==> config.mk <==
export PLATFORM = asap7
export DESIGN_NAME = spi_slave
export DESIGN_NICKNAME = d
export VERILOG_FILES = /design/src/rtl/spi_slave.sv
export SDC_FILE = /design/constraint.sdc
export NUM_CORES = 1
export LEC_CHECK = 0
export BUFFER_PORTS_ARGS = -buffer_cell BUFx2_ASAP7_75t_R
export CAP_MARGIN = 5
export CORE_MARGIN = 2.5
export CORE_UTILIZATION = 49
export CORNER = TC
export DETAILED_ROUTE_END_ITERATION = 8
export MAX_ROUTING_LAYER = M5
export PLACE_DENSITY = 0.73
export SETUP_SLACK_MARGIN = 5.0
export SLEW_MARGIN = 20
export SYNTH_ARGS = -nofsm -noshare
export SYNTH_HDL_FRONTEND = slang
export SYNTH_SLANG_ARGS = --single-unit
export TNS_END_PERCENT = 100
==> constraint.sdc <==
# times in ps, capacitances in fF
create_clock -name clk -period 390 [get_ports clk]
set_input_delay 0 -clock clk [delete_from_list [all_inputs] [get_ports clk]]
set_output_delay 0 -clock clk [all_outputs]
set_load 5 [all_outputs]
==> src/rtl/spi_slave.sv <==
// SPI mode-0 slave: synchronised sclk/mosi/cs_n sampled on clk, back-to-back words under one cs_n.
// Define SPI_SLAVE_OVR_EN to build the sticky overrun flag; otherwise ovr is tied low.
module spi_slave #(
    parameter int WIDTH       = 13,
    parameter int SYNC_STAGES = 2
) (
    input  logic             clk,
    input  logic             rst,
    input  logic             sclk,
    input  logic             cs_n,
    input  logic             mosi,
    output logic             miso,
    input  logic [WIDTH-1:0] tx_dat,
    output logic [WIDTH-1:0] rx_dat,
    output logic             rx_valid,
    input  logic             rx_ack,
    output logic             busy,
    output logic             frame_err,
    output logic             ovr
);

    localparam int CW = (WIDTH > 2) ? $clog2(WIDTH) : 1;

    typedef enum logic {IDLE, SHIFT} state_t;

    state_t state_reg, state_next;

    logic [SYNC_STAGES-1:0] sclk_sync_reg, mosi_sync_reg, cs_sync_reg, live_reg;
    logic sclk_prev_reg, cs_prev_reg, armed_reg;
    logic sclk_s, mosi_s, cs_s;
    logic sclk_rise, sclk_fall, cs_fall, cs_rise;

    logic [CW-1:0]    cnt_reg, cnt_next;
    logic [WIDTH-1:0] tx_sh_reg, tx_sh_next;
    logic [WIDTH-2:0] rx_sh_reg, rx_sh_next;
    logic [WIDTH-1:0] rx_dat_reg, rx_dat_next;
    logic [WIDTH-1:0] rx_word;
    logic rx_valid_reg, rx_valid_next;
    logic frame_err_reg, frame_err_next;
    logic miso_reg, miso_next;
    logic pend_reg, pend_next;
    logic word_done;

    // live_reg fills with ones after reset so the armed flag only trusts cs_n
    // samples that actually came from the pin, not the reset preload.
    always_ff @(posedge clk or negedge rst) begin
        if (!rst) begin
            sclk_sync_reg <= '0;
            mosi_sync_reg <= '0;
            cs_sync_reg   <= '1;
            live_reg      <= '0;
            sclk_prev_reg <= 1'b0;
            cs_prev_reg   <= 1'b1;
            armed_reg     <= 1'b0;
        end else begin
            sclk_sync_reg <= {sclk_sync_reg[SYNC_STAGES-2:0], sclk};
            mosi_sync_reg <= {mosi_sync_reg[SYNC_STAGES-2:0], mosi};
            cs_sync_reg   <= {cs_sync_reg[SYNC_STAGES-2:0], cs_n};
            live_reg      <= {live_reg[SYNC_STAGES-2:0], 1'b1};
            sclk_prev_reg <= sclk_s;
            cs_prev_reg   <= cs_s;
            if (live_reg[SYNC_STAGES-1] && cs_s)
                armed_reg <= 1'b1;
        end
    end

    assign sclk_s    = sclk_sync_reg[SYNC_STAGES-1];
    assign mosi_s    = mosi_sync_reg[SYNC_STAGES-1];
    assign cs_s      = cs_sync_reg[SYNC_STAGES-1];
    assign sclk_rise = sclk_s & ~sclk_prev_reg;
    assign sclk_fall = ~sclk_s & sclk_prev_reg;
    assign cs_fall   = armed_reg & cs_prev_reg & ~cs_s;
    assign cs_rise   = cs_s & ~cs_prev_reg;
    assign rx_word   = {rx_sh_reg, mosi_s};

`ifdef SPI_SLAVE_OVR_EN
    logic ovr_reg, ovr_next;
`endif

    always_ff @(posedge clk or negedge rst) begin
        if (!rst) begin
            state_reg     <= IDLE;
            cnt_reg       <= '0;
            tx_sh_reg     <= '0;
            rx_sh_reg     <= '0;
            rx_dat_reg    <= '0;
            rx_valid_reg  <= 1'b0;
            frame_err_reg <= 1'b0;
            miso_reg      <= 1'b0;
            pend_reg      <= 1'b0;
`ifdef SPI_SLAVE_OVR_EN
            ovr_reg       <= 1'b0;
`endif
        end else begin
            state_reg     <= state_next;
            cnt_reg       <= cnt_next;
            tx_sh_reg     <= tx_sh_next;
            rx_sh_reg     <= rx_sh_next;
            rx_dat_reg    <= rx_dat_next;
            rx_valid_reg  <= rx_valid_next;
            frame_err_reg <= frame_err_next;
            miso_reg      <= miso_next;
            pend_reg      <= pend_next;
`ifdef SPI_SLAVE_OVR_EN
            ovr_reg       <= ovr_next;
`endif
        end
    end

    always_comb begin
        state_next     = state_reg;
        cnt_next       = cnt_reg;
        tx_sh_next     = tx_sh_reg;
        rx_sh_next     = rx_sh_reg;
        rx_dat_next    = rx_dat_reg;
        rx_valid_next  = rx_valid_reg;
        frame_err_next = 1'b0;
        miso_next      = miso_reg;
        pend_next      = pend_reg;
        word_done      = 1'b0;

        if (rx_ack)
            rx_valid_next = 1'b0;

        case (state_reg)
            IDLE: begin
                miso_next = 1'b0;
                if (cs_fall) begin
                    state_next = SHIFT;
                    tx_sh_next = tx_dat;
                    miso_next  = tx_dat[WIDTH-1];
                    cnt_next   = '0;
                    pend_next  = 1'b0;
                end
            end
            SHIFT: begin
                if (cs_rise) begin
                    state_next = IDLE;
                    miso_next  = 1'b0;
                    pend_next  = 1'b0;
                    if (cnt_reg != '0)
                        frame_err_next = 1'b1;
                end else if (sclk_rise) begin
                    rx_sh_next = rx_word[WIDTH-2:0];
                    if (cnt_reg == CW'(WIDTH - 1)) begin
                        // The reloaded MSB is held back until the next sclk fall
                        // so the last bit of this word stays on miso until then.
                        cnt_next      = '0;
                        rx_dat_next   = rx_word;
                        rx_valid_next = 1'b1;
                        tx_sh_next    = tx_dat;
                        pend_next     = 1'b1;
                        word_done     = 1'b1;
                    end else begin
                        cnt_next = cnt_reg + CW'(1);
                    end
                end else if (sclk_fall) begin
                    if (pend_reg) begin
                        miso_next = tx_sh_reg[WIDTH-1];
                        pend_next = 1'b0;
                    end else begin
                        tx_sh_next = tx_sh_reg << 1;
                        miso_next  = tx_sh_reg[WIDTH-2];
                    end
                end
            end
            default: state_next = IDLE;
        endcase
    end

`ifdef SPI_SLAVE_OVR_EN
    always_comb begin
        ovr_next = ovr_reg;
        if (word_done && rx_valid_reg && !rx_ack)
            ovr_next = 1'b1;
    end
    assign ovr = ovr_reg;
`else
    assign ovr = 1'b0;
`endif

    assign miso      = miso_reg;
    assign rx_dat    = rx_dat_reg;
    assign rx_valid  = rx_valid_reg;
    assign frame_err = frame_err_reg;
    assign busy      = (state_reg == SHIFT);

endmodule

==> results.md, run 1 <==
- The run finished with clean final reports.
- Setup slack on the critical path of the routed design comes to between 90 and 100 ps.
- Power comes to ~420 uW.
- Hold is met by 6.54 ps.
- The count of final setup violators is 0.
- The residual overflow from global routing is 0.
- The cell at the root of the clock tree is BUFx2_ASAP7_75t_R.
- TritonCTS built the clock tree.
- The horizontal die dimension is between 10 and 15 um.
- The detailed placer's ending HPWL is 479 um.
- After the first detailed-routing iteration, the DRC count stood at just under 90.
- The type of element capturing the critical path is a register.
- The maximum number of pins on one net before global-route repair is 31.
- After clock tree synthesis, the clock-pin slew on the worst setup and hold paths is ~26 ps.
- The floorplan has 32 rows.
- At the worst endpoint, the arrival time is ~340 ps.
- The remaining design rule violation count is 0.
- At the later pin of the worst-skew pair, clock insertion delay measures 60 ps.
- Static timing analysis puts the maximum clock frequency at between 3000 and 4000 MHz.
- The floorplan step set the die height to between 10 and 15 um.
- The placed instances occupy a cell area of roughly 45 um^2.
- The critical path start-end classification is register to register.
- The final clock period utilization by the worst path is approximately three quarters.
- The utilization after layout is about 65%.
- Across the run, the number of max-cap violations was 0.
- The clock period minus final worst setup slack is approximately 300 ps.
- The congestion estimate from routability-driven global placement came to 0.539.
- After detailed routing, the number of vias per cell comes to slightly below 6.
- The synthesized netlist contains 36 unique library cells.
- The total global-route track usage is 6.15%.
- The proportion of synthesized flip-flops having asynchronous set or reset is between 90% and 100%.
- The count of placed standard cells in the final layout, fillers left out is 452.
- For this run, the leading register cell type out of synthesis is DFFASRHQNx1_ASAP7_75t_R.
- The transition time of the tightest slew-check pin is roughly 130 ps.
- The post-synthesis cell area is 39.4 um^2.
- The number of input and output port buffers inserted is 35.
- The number of antenna-violating nets in the routed design is 0.
- The maximum vdd drop is ~0.0020 V.
- The worst hold-check path type is input port to register.
- The number of optimization iterations in the first detailed-route pass is 4.
- The antenna cell count is 0.
- The amount of wire on M3 after detailed routing is around 360 um.
- The synthesis warning total is 1.
- The detailed router used layers up to and including M5.
- The relative slew slack is a little under 60%.
- The first global-routing pass estimated 1180 um of wire.
- In this run the mean area of a mapped cell was roughly 0.16 um^2.
- The required arrival time at the worst endpoint is about 430 ps.
- In the final routing, the length of wire on M2 measures around 250 um.
- The flip-flop and latch count after synthesis is 58.
- The worst setup path is launched from a register.
- Setup repair after global routing left no endpoint under its margin.
- In this run the standard cell core region covers 77.0 um^2.
- Along the worst path, the maximum fanout reaches 26.
- Adding up every negative setup slack in the final design gives 0 ps.
- The final net count is 405.
- For this design, the sink count on the clock tree is 58.
- The gate count after technology mapping is 244.
- The top cell types in the final layout, fill and taps aside, are BUFx2_ASAP7_75t_R, TIEHIx1_ASAP7_75t_R, DFFASRHQNx1_ASAP7_75t_R.
- The sequential cell area fraction in the yosys report is ~56%.
- Summing all non-filler instances in the final layout gives an area of 49.7 um^2.
- Prior to clock tree synthesis, the placed netlist has a worst setup slack of approximately 99 ps.
- The die covers between 150 and 200 um^2.
- Fill cells in the final layout number about 420.
- Detailed routing placed a total of 64 um of wire on M4.
- The layout overhead on the synthesized area is 26.4%.
- Gates resized during post-CTS repair numbered 0.
- The max-slew violation count is 0.
- Of the cells placed in the final design, the portion with a size suffix greater than 1 is between 30% and 40%.
- Buffers inserted during clock tree synthesis total 9.
- The number of buffers added for setup after CTS is 0.
- The number of placed instances, taps included, is around 390.
- The average wire length per cell after detail routing is around 1.6 um.
- For this block, the routed nets add up to approximately 720 um of wire.
- Summing over every cut layer, the via total after detailed routing is ~2700.
- The initial cell density of the core is 51.1%.
- The analysis attributes to cell leakage a power of about 34 nW.
- The level count of the clock H-tree is 3.
- The final number of hold-violating endpoints is 0.
- For this design the ratio of total power to cell area is between 8000 and 9000 nW/um^2.
- The maximum clock skew at final layout is ~4.6 ps.
- The library cell used most frequently in the layout, excluding fill and tap cells, is BUFx2_ASAP7_75t_R.
- The number of top-level pins is 37.
- The longest clock path from root to sink contains 2 buffers.
- The number of global-route vias before repair is around 2500.
routing by layer:
metal / vias to the layer above / GRT usage, %
M4: 42 / 2.00
M1: 1032 / -
M2: 1442 / 9.45
M7: - / -
M6: 0 / -
M3: 136 / 9.50
M5: 0 / 2.10
power breakdown:
| part | leakage [nW] | internal [mW] | total [mW] | switching (mW) |
|---|---|---|---|---|
| registers | 9.93 | 0.191 | 0.230 | 0.0394 |
| logic | 22.7 | 0.0444 | 0.0926 | 0.0482 |
| clock network | 1.23 | 0.0450 | 0.101 | 0.0556 |
| total | 33.9 | 0.280 | 0.423 | 0.143 |
cell usage after synthesis, types with 2 or more instances:
master | instances | area (um^2)
DFFASRHQNx1_ASAP7_75t_R | 58 | 22.0
INVx1_ASAP7_75t_R | 31 | 1.36
NAND2x1_ASAP7_75t_R | 28 | 2.45
AOI21x1_ASAP7_75t_R | 25 | 2.92
OA21x2_ASAP7_75t_R | 19 | 1.94
AND3x1_ASAP7_75t_R | 15 | 1.31
OA211x2_ASAP7_75t_R | 13 | 1.52
AO21x1_ASAP7_75t_R | 5 | 0.437
BUFx2_ASAP7_75t_R | 5 | 0.365
BUFx6f_ASAP7_75t_R | 5 | 0.729
OAI21x1_ASAP7_75t_R | 5 | 0.583
AND2x2_ASAP7_75t_R | 4 | 0.350
OR3x1_ASAP7_75t_R | 4 | 0.350
AO21x2_ASAP7_75t_R | 2 | 0.204
BUFx3_ASAP7_75t_R | 2 | 0.175
BUFx4f_ASAP7_75t_R | 2 | 0.233
OR4x1_ASAP7_75t_R | 2 | 0.204
worst max-delay path, stage by stage (launching register included):
cell                     delay [ps]
DFFASRHQNx1_ASAP7_75t_R          95
NAND2x2_ASAP7_75t_R              13
OR5x2_ASAP7_75t_R                68
NOR2x2_ASAP7_75t_R               56
OA21x2_ASAP7_75t_R               39
repair_timing:
| item | in CTS | in global routing |
|---|---|---|
| hold buffers | 48 | 2 |
| endpoints found under the hold margin | 50 | 2 |
| endpoints found under the setup margin | 0 | 0 |
final cells by class:
type / count / area (um^2) / share of cell area (%)
Tie cell: 60 / 2.62 / 5.28
Sequential cell: 58 / 22.0 / 44.2
Tap cell: 64 / 1.87 / 3.75
Multi-Input combinational cell: 135 / 14.0 / 28.2
Clock buffer: 13 / 1.15 / 2.32
Inverter: 34 / 1.65 / 3.31
Timing Repair Buffer: 88 / 6.46 / 13.0
cell families (layout without fill, tap and decap cells):
group / Yosys count / in the layout / share of synthesized area, %
AO/OA/AOI/OAI: 74 / 74 / 21.3
buffers and inverters: 49 / 135 / 8.30
flip-flops: 58 / 58 / 55.9
other: 2 / 60 / 0.222
AND/OR/NAND/NOR: 61 / 61 / 14.3
worst paths after layout:
path	start	endpoint	slack (ps)	cells past startpoint
worst min register to register	live_reg[0]	live_reg[1]	42	1
worst min-delay path	cs_n	cs_sync_reg[0]	7	5
worst max register to register	cnt_reg[0]	rx_dat[11]	93	4
worst max-delay path	cnt_reg[0]	rx_dat[11]	93	4
min in group asynchronous	rst	cs_sync_reg[0]	15	6
max in group asynchronous	rst	cs_prev_reg	278	6
Note: power is estimated with default switching activity, not from simulation.
==> run 2: changes to the inputs <==
--- a/config.mk
+++ b/config.mk
@@ -12,7 +12,7 @@
 export CORNER = TC
 export DETAILED_ROUTE_END_ITERATION = 8
 export MAX_ROUTING_LAYER = M5
-export PLACE_DENSITY = 0.73
+export PLACE_DENSITY = 0.75
 export SETUP_SLACK_MARGIN = 5.0
 export SLEW_MARGIN = 20
 export SYNTH_ARGS = -nofsm -noshare
==> constraint.sdc (replaced) <==
# times in ps, capacitances in fF
create_clock -name clk -period 260 [get_ports clk]
set_input_delay 0 -clock clk [delete_from_list [all_inputs] [get_ports clk]]
set_output_delay 0 -clock clk [all_outputs]
set_load 5 [all_outputs]
==> run 2 against run 1 <==
Routed wire length grew 0.70%. Sequential power grew 47%. Design area grew 4.6%.
==> results.md, run 2 (same netlist as run 1, synthesis figures left out) <==
- The final number of hold-violating endpoints is 0 (unchanged).
- Compared with the post-synthesis result, the final layout area differs by 32.2%.
- The weighted congestion at the end of routability-driven global placement was 0.589 (+9.4%).
- The level count of the clock H-tree is 3 (unchanged).
- Setup repair after global routing could not meet its margin everywhere.
- The transition time of the tightest slew-check pin came to 80.4 ps (-52.7 ps).
- The startpoint kind of the worst setup timing path is a register.
- The number of input and output port buffers inserted is 35 (unchanged).
- The count of placed standard cells in the final layout, fillers left out is 470 (+4.0%).
- The number of vias after detailed routing was 2778 (+4.8%).
- The final total negative setup slack was 0 ps (unchanged).
- The buffer levels on the longest clock path was 2 (unchanged).
- The initial detailed-routing violation count was 109 (+24%).
- The residual overflow from global routing is 0 (unchanged).
- The remaining design rule violation count is 0 (unchanged).
- The number of top-level pins came to 37 (unchanged).
- The number of global-route vias before repair is 2645 (+4.9%).
- The arrival time at the worst endpoint is 292 ps (-48 ps).
- The logic depth of the worst register-to-register path is 5 (+1).
- The run finished with clean final reports.
- The post-detailed-route via-to-cell ratio is 5.91 (+0.74%).
- The most critical setup path has its startpoint at busy.
- The core area is 77.0 um^2 (unchanged).
- The number of placed cells counting well taps is 404 (+3.9%).
- The average wire length per cell after detail routing was 1.53 um (-3.2%).
- The max-slew violation count is 0 (unchanged).
- In this run the critical register-to-register path is launched from busy.
- The leading cell type in the layout, fill and taps excluded is BUFx2_ASAP7_75t_R.
- The final net count is 421 (+4.0%).
- The maximum number of pins on one net before global-route repair came to 26 (-16%).
- The final clock period utilization by the worst path came to 95.6% (+19 points).
- The max-cap check violation count is 0 (unchanged).
- The later-pin clock latency in the skew report is 60 ps (about the same).
- The clock transition at the registers of the reported paths is 29 ps (+3 ps).
- The power density of the placed cells is 13500 nW/um^2 (+58%).
- The number of optimization iterations in the first detailed-route pass is 4 (unchanged).
- The total global-route track usage is 6.30% (+0.16 points).
- The worst hold-check slack is 2.09 ps (-4.45 ps).
- The clock period minus final worst setup slack came to 248 ps (-49.0 ps).
- The peak clock frequency supported by timing is 4030 MHz (+20%).
- The initial cell density of the core is 51.1% (unchanged).
- The TritonCTS buffer count is 9 (unchanged).
- The relative slew slack is 74.9% (+16 points).
- The number of placement rows is 32 (unchanged).
- The horizontal die dimension is 14.0 um (unchanged).
- The worst setup path is captured at a register.
- The cell at the root of the clock tree is BUFx2_ASAP7_75t_R.
- The peak fanout along the critical path was 5 (-81%).
- TritonCTS built the clock tree.
- The detailed placer's ending HPWL is 510 um (+6.5%).
- The total power is 701 uW (+66%).
- The worst hold-check path type is input port to async pin.
- The static power due to leakage is 37.8 nW (+11%).
- The count of final setup violators is 0 (unchanged).
- The wire length of the first global-routing pass was 1230 um (+4.0%).
- The area of the die is 195 um^2 (unchanged).
- The number of antenna-violating nets in the routed design is 0 (unchanged).
- The total detailed-routing wirelength came to 721 um (+0.70%).
- The critical path endpoint is pend_reg.
- The maximum clock skew at final layout is 5.28 ps (+0.680 ps).
- The maximum vdd drop is 0.00339 V (+72%).
- The required arrival time at the worst endpoint is 303 ps (-129 ps).
- The slack of the worst reg-to-reg path is 12 ps (-81 ps).
- The ratio of cells with drive above 1 in the final layout is 41.9% (+2.7 points).
- The number of sinks handled by clock tree synthesis is 58 (unchanged).
- The critical path start-end classification is register to register.
- The antenna cell count came to 0 (unchanged).
- The vertical die dimension is 14.0 um (unchanged).
- The endpoint identified for the worst register-to-register timing path is pend_reg.
- The top cell types in the final layout, fill and taps aside, are BUFx2_ASAP7_75t_R, TIEHIx1_ASAP7_75t_R, DFFASRHQNx1_ASAP7_75t_R.
[run 2: layout make-up]
| class | instances | area, um^2 |
|---|---|---|
| flip-flops and latches | 58 | 22.0 |
| multi-input cells | 135 | 14.0 |
| fillers | 405 | 25.0 |
| tie cells | 60 | 2.62 |
| clock buffers | 15 | 1.69 |
| well taps | 64 | 1.87 |
| inverters | 34 | 1.65 |
| repair buffers | 104 | 8.19 |
[run 2: power breakdown]
part           switching [mW]  internal (mW)
logic                  0.0830         0.0793
registers              0.0510          0.286
clock network          0.0904          0.112
[run 2: worst min path at each step]
| stage | from | to | slack, ps | cells after the start |
|---|---|---|---|---|
| 2_1_floorplan | rst | cs_prev_reg | -27 | 0 |
| 3_3_place_gp | sclk | sclk_sync_reg[0] | 5 | 1 |
| 3_5_place_dp | mosi | mosi_sync_reg[0] | 6 | 1 |
| 4_1_cts | cs_n | cs_sync_reg[0] | 1 | 5 |
| 5_1_grt | sclk | sclk_sync_reg[0] | 1 | 5 |
| 6_report | rst | rx_dat[0] | 2 | 5 |
[run 2: per-layer routing]
metal,GRT usage [%],up-vias,wire [um]
M1,-,1066,-
M2,10.0,1546,268
M3,9.33,128,352
M4,1.82,38,54
M5,2.60,0,46
M6,-,0,0
M7,-,-,0
[run 2: timing repair]
item	in CTS	in global routing
hold buffers	46	1
pin swaps	1	1
hold endpoints to repair	76	1
resized for setup	0	2
setup buffers	3	1
setup endpoints to repair	1	5
[run 2: metrics by stage]
step	worst slack (ps)	instance area, um^2	util [%]
2_1_floorplan	5.84	41.9	-
3_3_place_gp	8.30	46.4	60.2
3_5_place_dp	1.61	46.4	60.2
4_1_cts	10.8	51.7	67.2
5_1_grt	4.12	52.0	67.6
6_report	11.6	52.0	67.6
[run 2: worst max-delay path: stages (launching register included)]
cell and delay (ps):
DFFASRHQNx1_ASAP7_75t_R 87, AO21x2_ASAP7_75t_R 45, BUFx6f_ASAP7_75t_R 24, OR3x1_ASAP7_75t_R 27, OA211x2_ASAP7_75t_R 36, INVx1_ASAP7_75t_R 10
==> run 3: changes to the inputs <==
--- a/config.mk
+++ b/config.mk
@@ -7,14 +7,14 @@
 export LEC_CHECK = 0
 export BUFFER_PORTS_ARGS = -buffer_cell BUFx2_ASAP7_75t_R
 export CAP_MARGIN = 5
-export CORE_MARGIN = 2.5
+export CORE_MARGIN = 1.2
 export CORE_UTILIZATION = 49
 export CORNER = TC
 export DETAILED_ROUTE_END_ITERATION = 8
 export MAX_ROUTING_LAYER = M5
 export PLACE_DENSITY = 0.75
 export SETUP_SLACK_MARGIN = 5.0
-export SLEW_MARGIN = 20
+export SLEW_MARGIN = 5
 export SYNTH_ARGS = -nofsm -noshare
 export SYNTH_HDL_FRONTEND = slang
 export SYNTH_SLANG_ARGS = --single-unit
==> run 3 against run 2 <==
Largest power group unchanged. Non-clock buffer count shrank 5. Register-to-register slack lost 3 ps. Sequential power about the same. Routed wire length is 3.7% lower. Global-route usage is 2.8 points higher. Count of clock-buffer cells in the layout unchanged. Clock power about the same.
==> results.md, run 3 (same netlist as run 1, synthesis figures left out) <==
- The slowest cell on the critical path is OR5x2_ASAP7_75t_R.
- The net switching power of the design is 226 uW (+0.49%).
- The part of the power in registers is 48.1% (about the same).
- The number of placement rows was 32 (unchanged).
- The power density of the placed cells came to 13500 nW/um^2 (+0.18%).
- The internal power component is 474 uW (-0.59%).
- The critical path's largest stage delay was 74 ps (-14 ps).
- The average wire length per cell after detail routing is 1.49 um (-3.1%).
- The maximum vdd drop is 0.00356 V (+4.8%).
- The count of final setup violators is 0 (unchanged).
- The core area is 77.0 um^2 (unchanged).
- Setup repair after global routing could not meet its margin everywhere.
- The peak clock frequency supported by timing is 3980 MHz (-1.1%).
- The register area is 22.0 um^2 (unchanged).
- Leaving out fill and tap cells, the most frequent cell in the layout is BUFx2_ASAP7_75t_R.
- The number of global-route vias before repair is 2632 (-0.49%).
- The quantity of gates resized following cts is 0 (unchanged).
- The clock transition at the registers of the reported paths came to 31 ps (+2 ps).
- The final net count is 418 (-0.71%).
- The antenna cell count was 0 (unchanged).
- The number of antenna-violating nets in the routed design is 0 (unchanged).
- The later-pin clock latency in the skew report came to 61 ps (about the same).
- The critical path start-end classification is register to register.
- The ratio of cells with drive above 1 in the final layout was 40.9% (-0.93 points).
- The clock period minus final worst setup slack is 251 ps (+2.83 ps).
- The total power is 699 uW (-0.24%).
- The initial detailed-routing violation count is 131 (+20%).
- The detailed placer's ending HPWL was 458 um (-10%).
- The relative slew slack is 75.5% (+0.65 points).
- The number of optimization iterations in the first detailed-route pass came to 3 (-1).
- The most numerous cell type found on the critical path is INVx1_ASAP7_75t_R.
- The buffer levels on the longest clock path was 2 (unchanged).
- The worst setup path is captured at a register.
- The residual overflow from global routing is 0 (unchanged).
- The proportion of power drawn by the clock network is 28.9% (about the same).
- The wire length of the first global-routing pass is 1150 um (-6.5%).
- The number of vias after detailed routing was 2779 (+0.036%).
- The total global-route track usage is 9.10% (+2.8 points).
- The horizontal die dimension is 11.4 um (-19%).
- The remaining design rule violation count is 0 (unchanged).
- The weighted congestion at the end of routability-driven global placement came to 0.600 (+1.7%).
- The maximum clock skew at final layout was 5.40 ps (+0.124 ps).
- The flow ran to the end, and the final reports show no timing, DRC or antenna violations.
- The initial cell density of the core is 51.1% (unchanged).
- The transition time of the tightest slew-check pin came to 78.3 ps (-2.09 ps).
- The switching power as a share of total power is 32.2% (+0.24 points).
- The arrival time at the worst endpoint is 293 ps (+2 ps).
- The signal on the critical path passes through INVx1 -> OR5x2 -> OR2x2 -> OA211x2 -> INVx1.
- The min-delay analysis places its worst path in the category input port to async pin.
- The peak fanout along the critical path is 6 (+1).
- The family with the most delay on the worst path is simple AND/OR/NAND/NOR gates.
- The count of buffer and inverter cells on the critical path is 2 (unchanged).
- The total detailed-routing wirelength is 694 um (-3.7%).
- The area occupied by multi-input gates is 14.3 um^2 (+2.0%).
- The max-cap check violation count came to 0 (unchanged).
- From synthesis to final layout, the design area changed by 31.6%.
- The required arrival time at the worst endpoint came to 302 ps (about the same).
- The number of sinks handled by clock tree synthesis is 58 (unchanged).
- The TritonCTS buffer count came to 9 (unchanged).
- The cell area reported after detailed placement is 46.2 um^2 (-0.44%).
- The final total negative setup slack was 0 ps (unchanged).
- The number of filler instances in the final layout came to 428 (+5.7%).
- The final number of hold-violating endpoints is 0 (unchanged).
- The cell area after layout came to 51.8 um^2 (-0.42%).
- The final clock period utilization by the worst path was 96.6% (+1.1 points).
- The static power due to leakage was 37.1 nW (-1.7%).
- In this run the clock root is driven by a BUFx2_ASAP7_75t_R.
- The area of the die is 129 um^2 (-34%).
- The number of top-level pins is 37 (unchanged).
- The fraction of power consumed by combinational cells is 23.1% (about the same).
- The maximum number of pins on one net before global-route repair is 42 (+62%).
- The number of input and output port buffers inserted is 35 (unchanged).
- TritonCTS built the clock tree.
- The max-slew violation count is 0 (unchanged).
- The level count of the clock H-tree came to 3 (unchanged).
- The vertical die dimension is 11.4 um (-19%).
- The top cell types in the final layout, fill and taps aside, are BUFx2_ASAP7_75t_R, TIEHIx1_ASAP7_75t_R, DFFASRHQNx1_ASAP7_75t_R.
- STA classifies the critical path startpoint as a register.
- The post-detailed-route via-to-cell ratio is 5.95 (+0.68%).
## run 3: routing by layer
metal  global-route usage [%]  wire, um  vias up
M1                          -         -     1066
M2                       15.2       252     1530
M3                       13.5       338      145
M4                       2.83        65       38
M5                       2.93        37        0
M6                          -         0        0
M7                          -         0        -
## run 3: layout make-up
cell class                      count  area share [%]
Timing Repair Buffer               99            14.9
Tap cell                           64            3.60
Tie cell                           60            5.07
Sequential cell                    58            42.4
Clock buffer                       15            3.26
Multi-Input combinational cell    137            27.6
Inverter                           34            3.18
## run 3: per-stage QoR
step / hold slack [ps] / utilization [%] / instances / setup WS, ps
final: 0.986 / 67.3 / 467 / 8.74
after detailed placement: 5.61 / 60.0 / 401 / 2.36
after global placement: 5.44 / 60.0 / 401 / 4.15
after global routing: 0.239 / 67.3 / 467 / 4.08
after floorplan: -26.7 / - / 302 / 5.84
after CTS: 2.64 / 66.7 / 463 / 3.05
## run 3: repair_timing
action	4_1_cts	5_1_grt
pin swaps	1	4
setup endpoints to repair	2	14
setup buffers	0	2
hold endpoints to repair	70	1
hold buffers	46	1
cloned	1	1
## run 3: power groups by stage
stage / Clock [mW] / Sequential, mW / Combinational (mW)
after CTS: 0.203 / 0.338 / 0.157
after global routing: 0.212 / 0.340 / 0.170
after detailed placement: 0 / 0.344 / 0.144
after floorplan: 0 / 0.336 / 0.129
final: 0.202 / 0.336 / 0.161
after global placement: 0 / 0.344 / 0.141
## run 3: worst reg2reg max path, delay by kind of cell, from the launching register on
family	cells	stage delay, ps
compound gates	1	36
buf+inv	2	23
simple gates	2	109
flops	1	65
## run 3: worst paths after layout
kind	slack, ps	start	to	cells after the start
setup / recovery	9	sclk_prev_reg	pend_reg	5
hold / removal	1	rst	rx_dat[0]	5
setup reg to reg	9	sclk_prev_reg	pend_reg	5
hold reg to reg	45	cs_sync_reg[0]	cs_sync_reg[1]	1
max in group asynchronous	195	rst	cs_prev_reg	5
min in group clk	6	mosi	mosi_sync_reg[0]	5
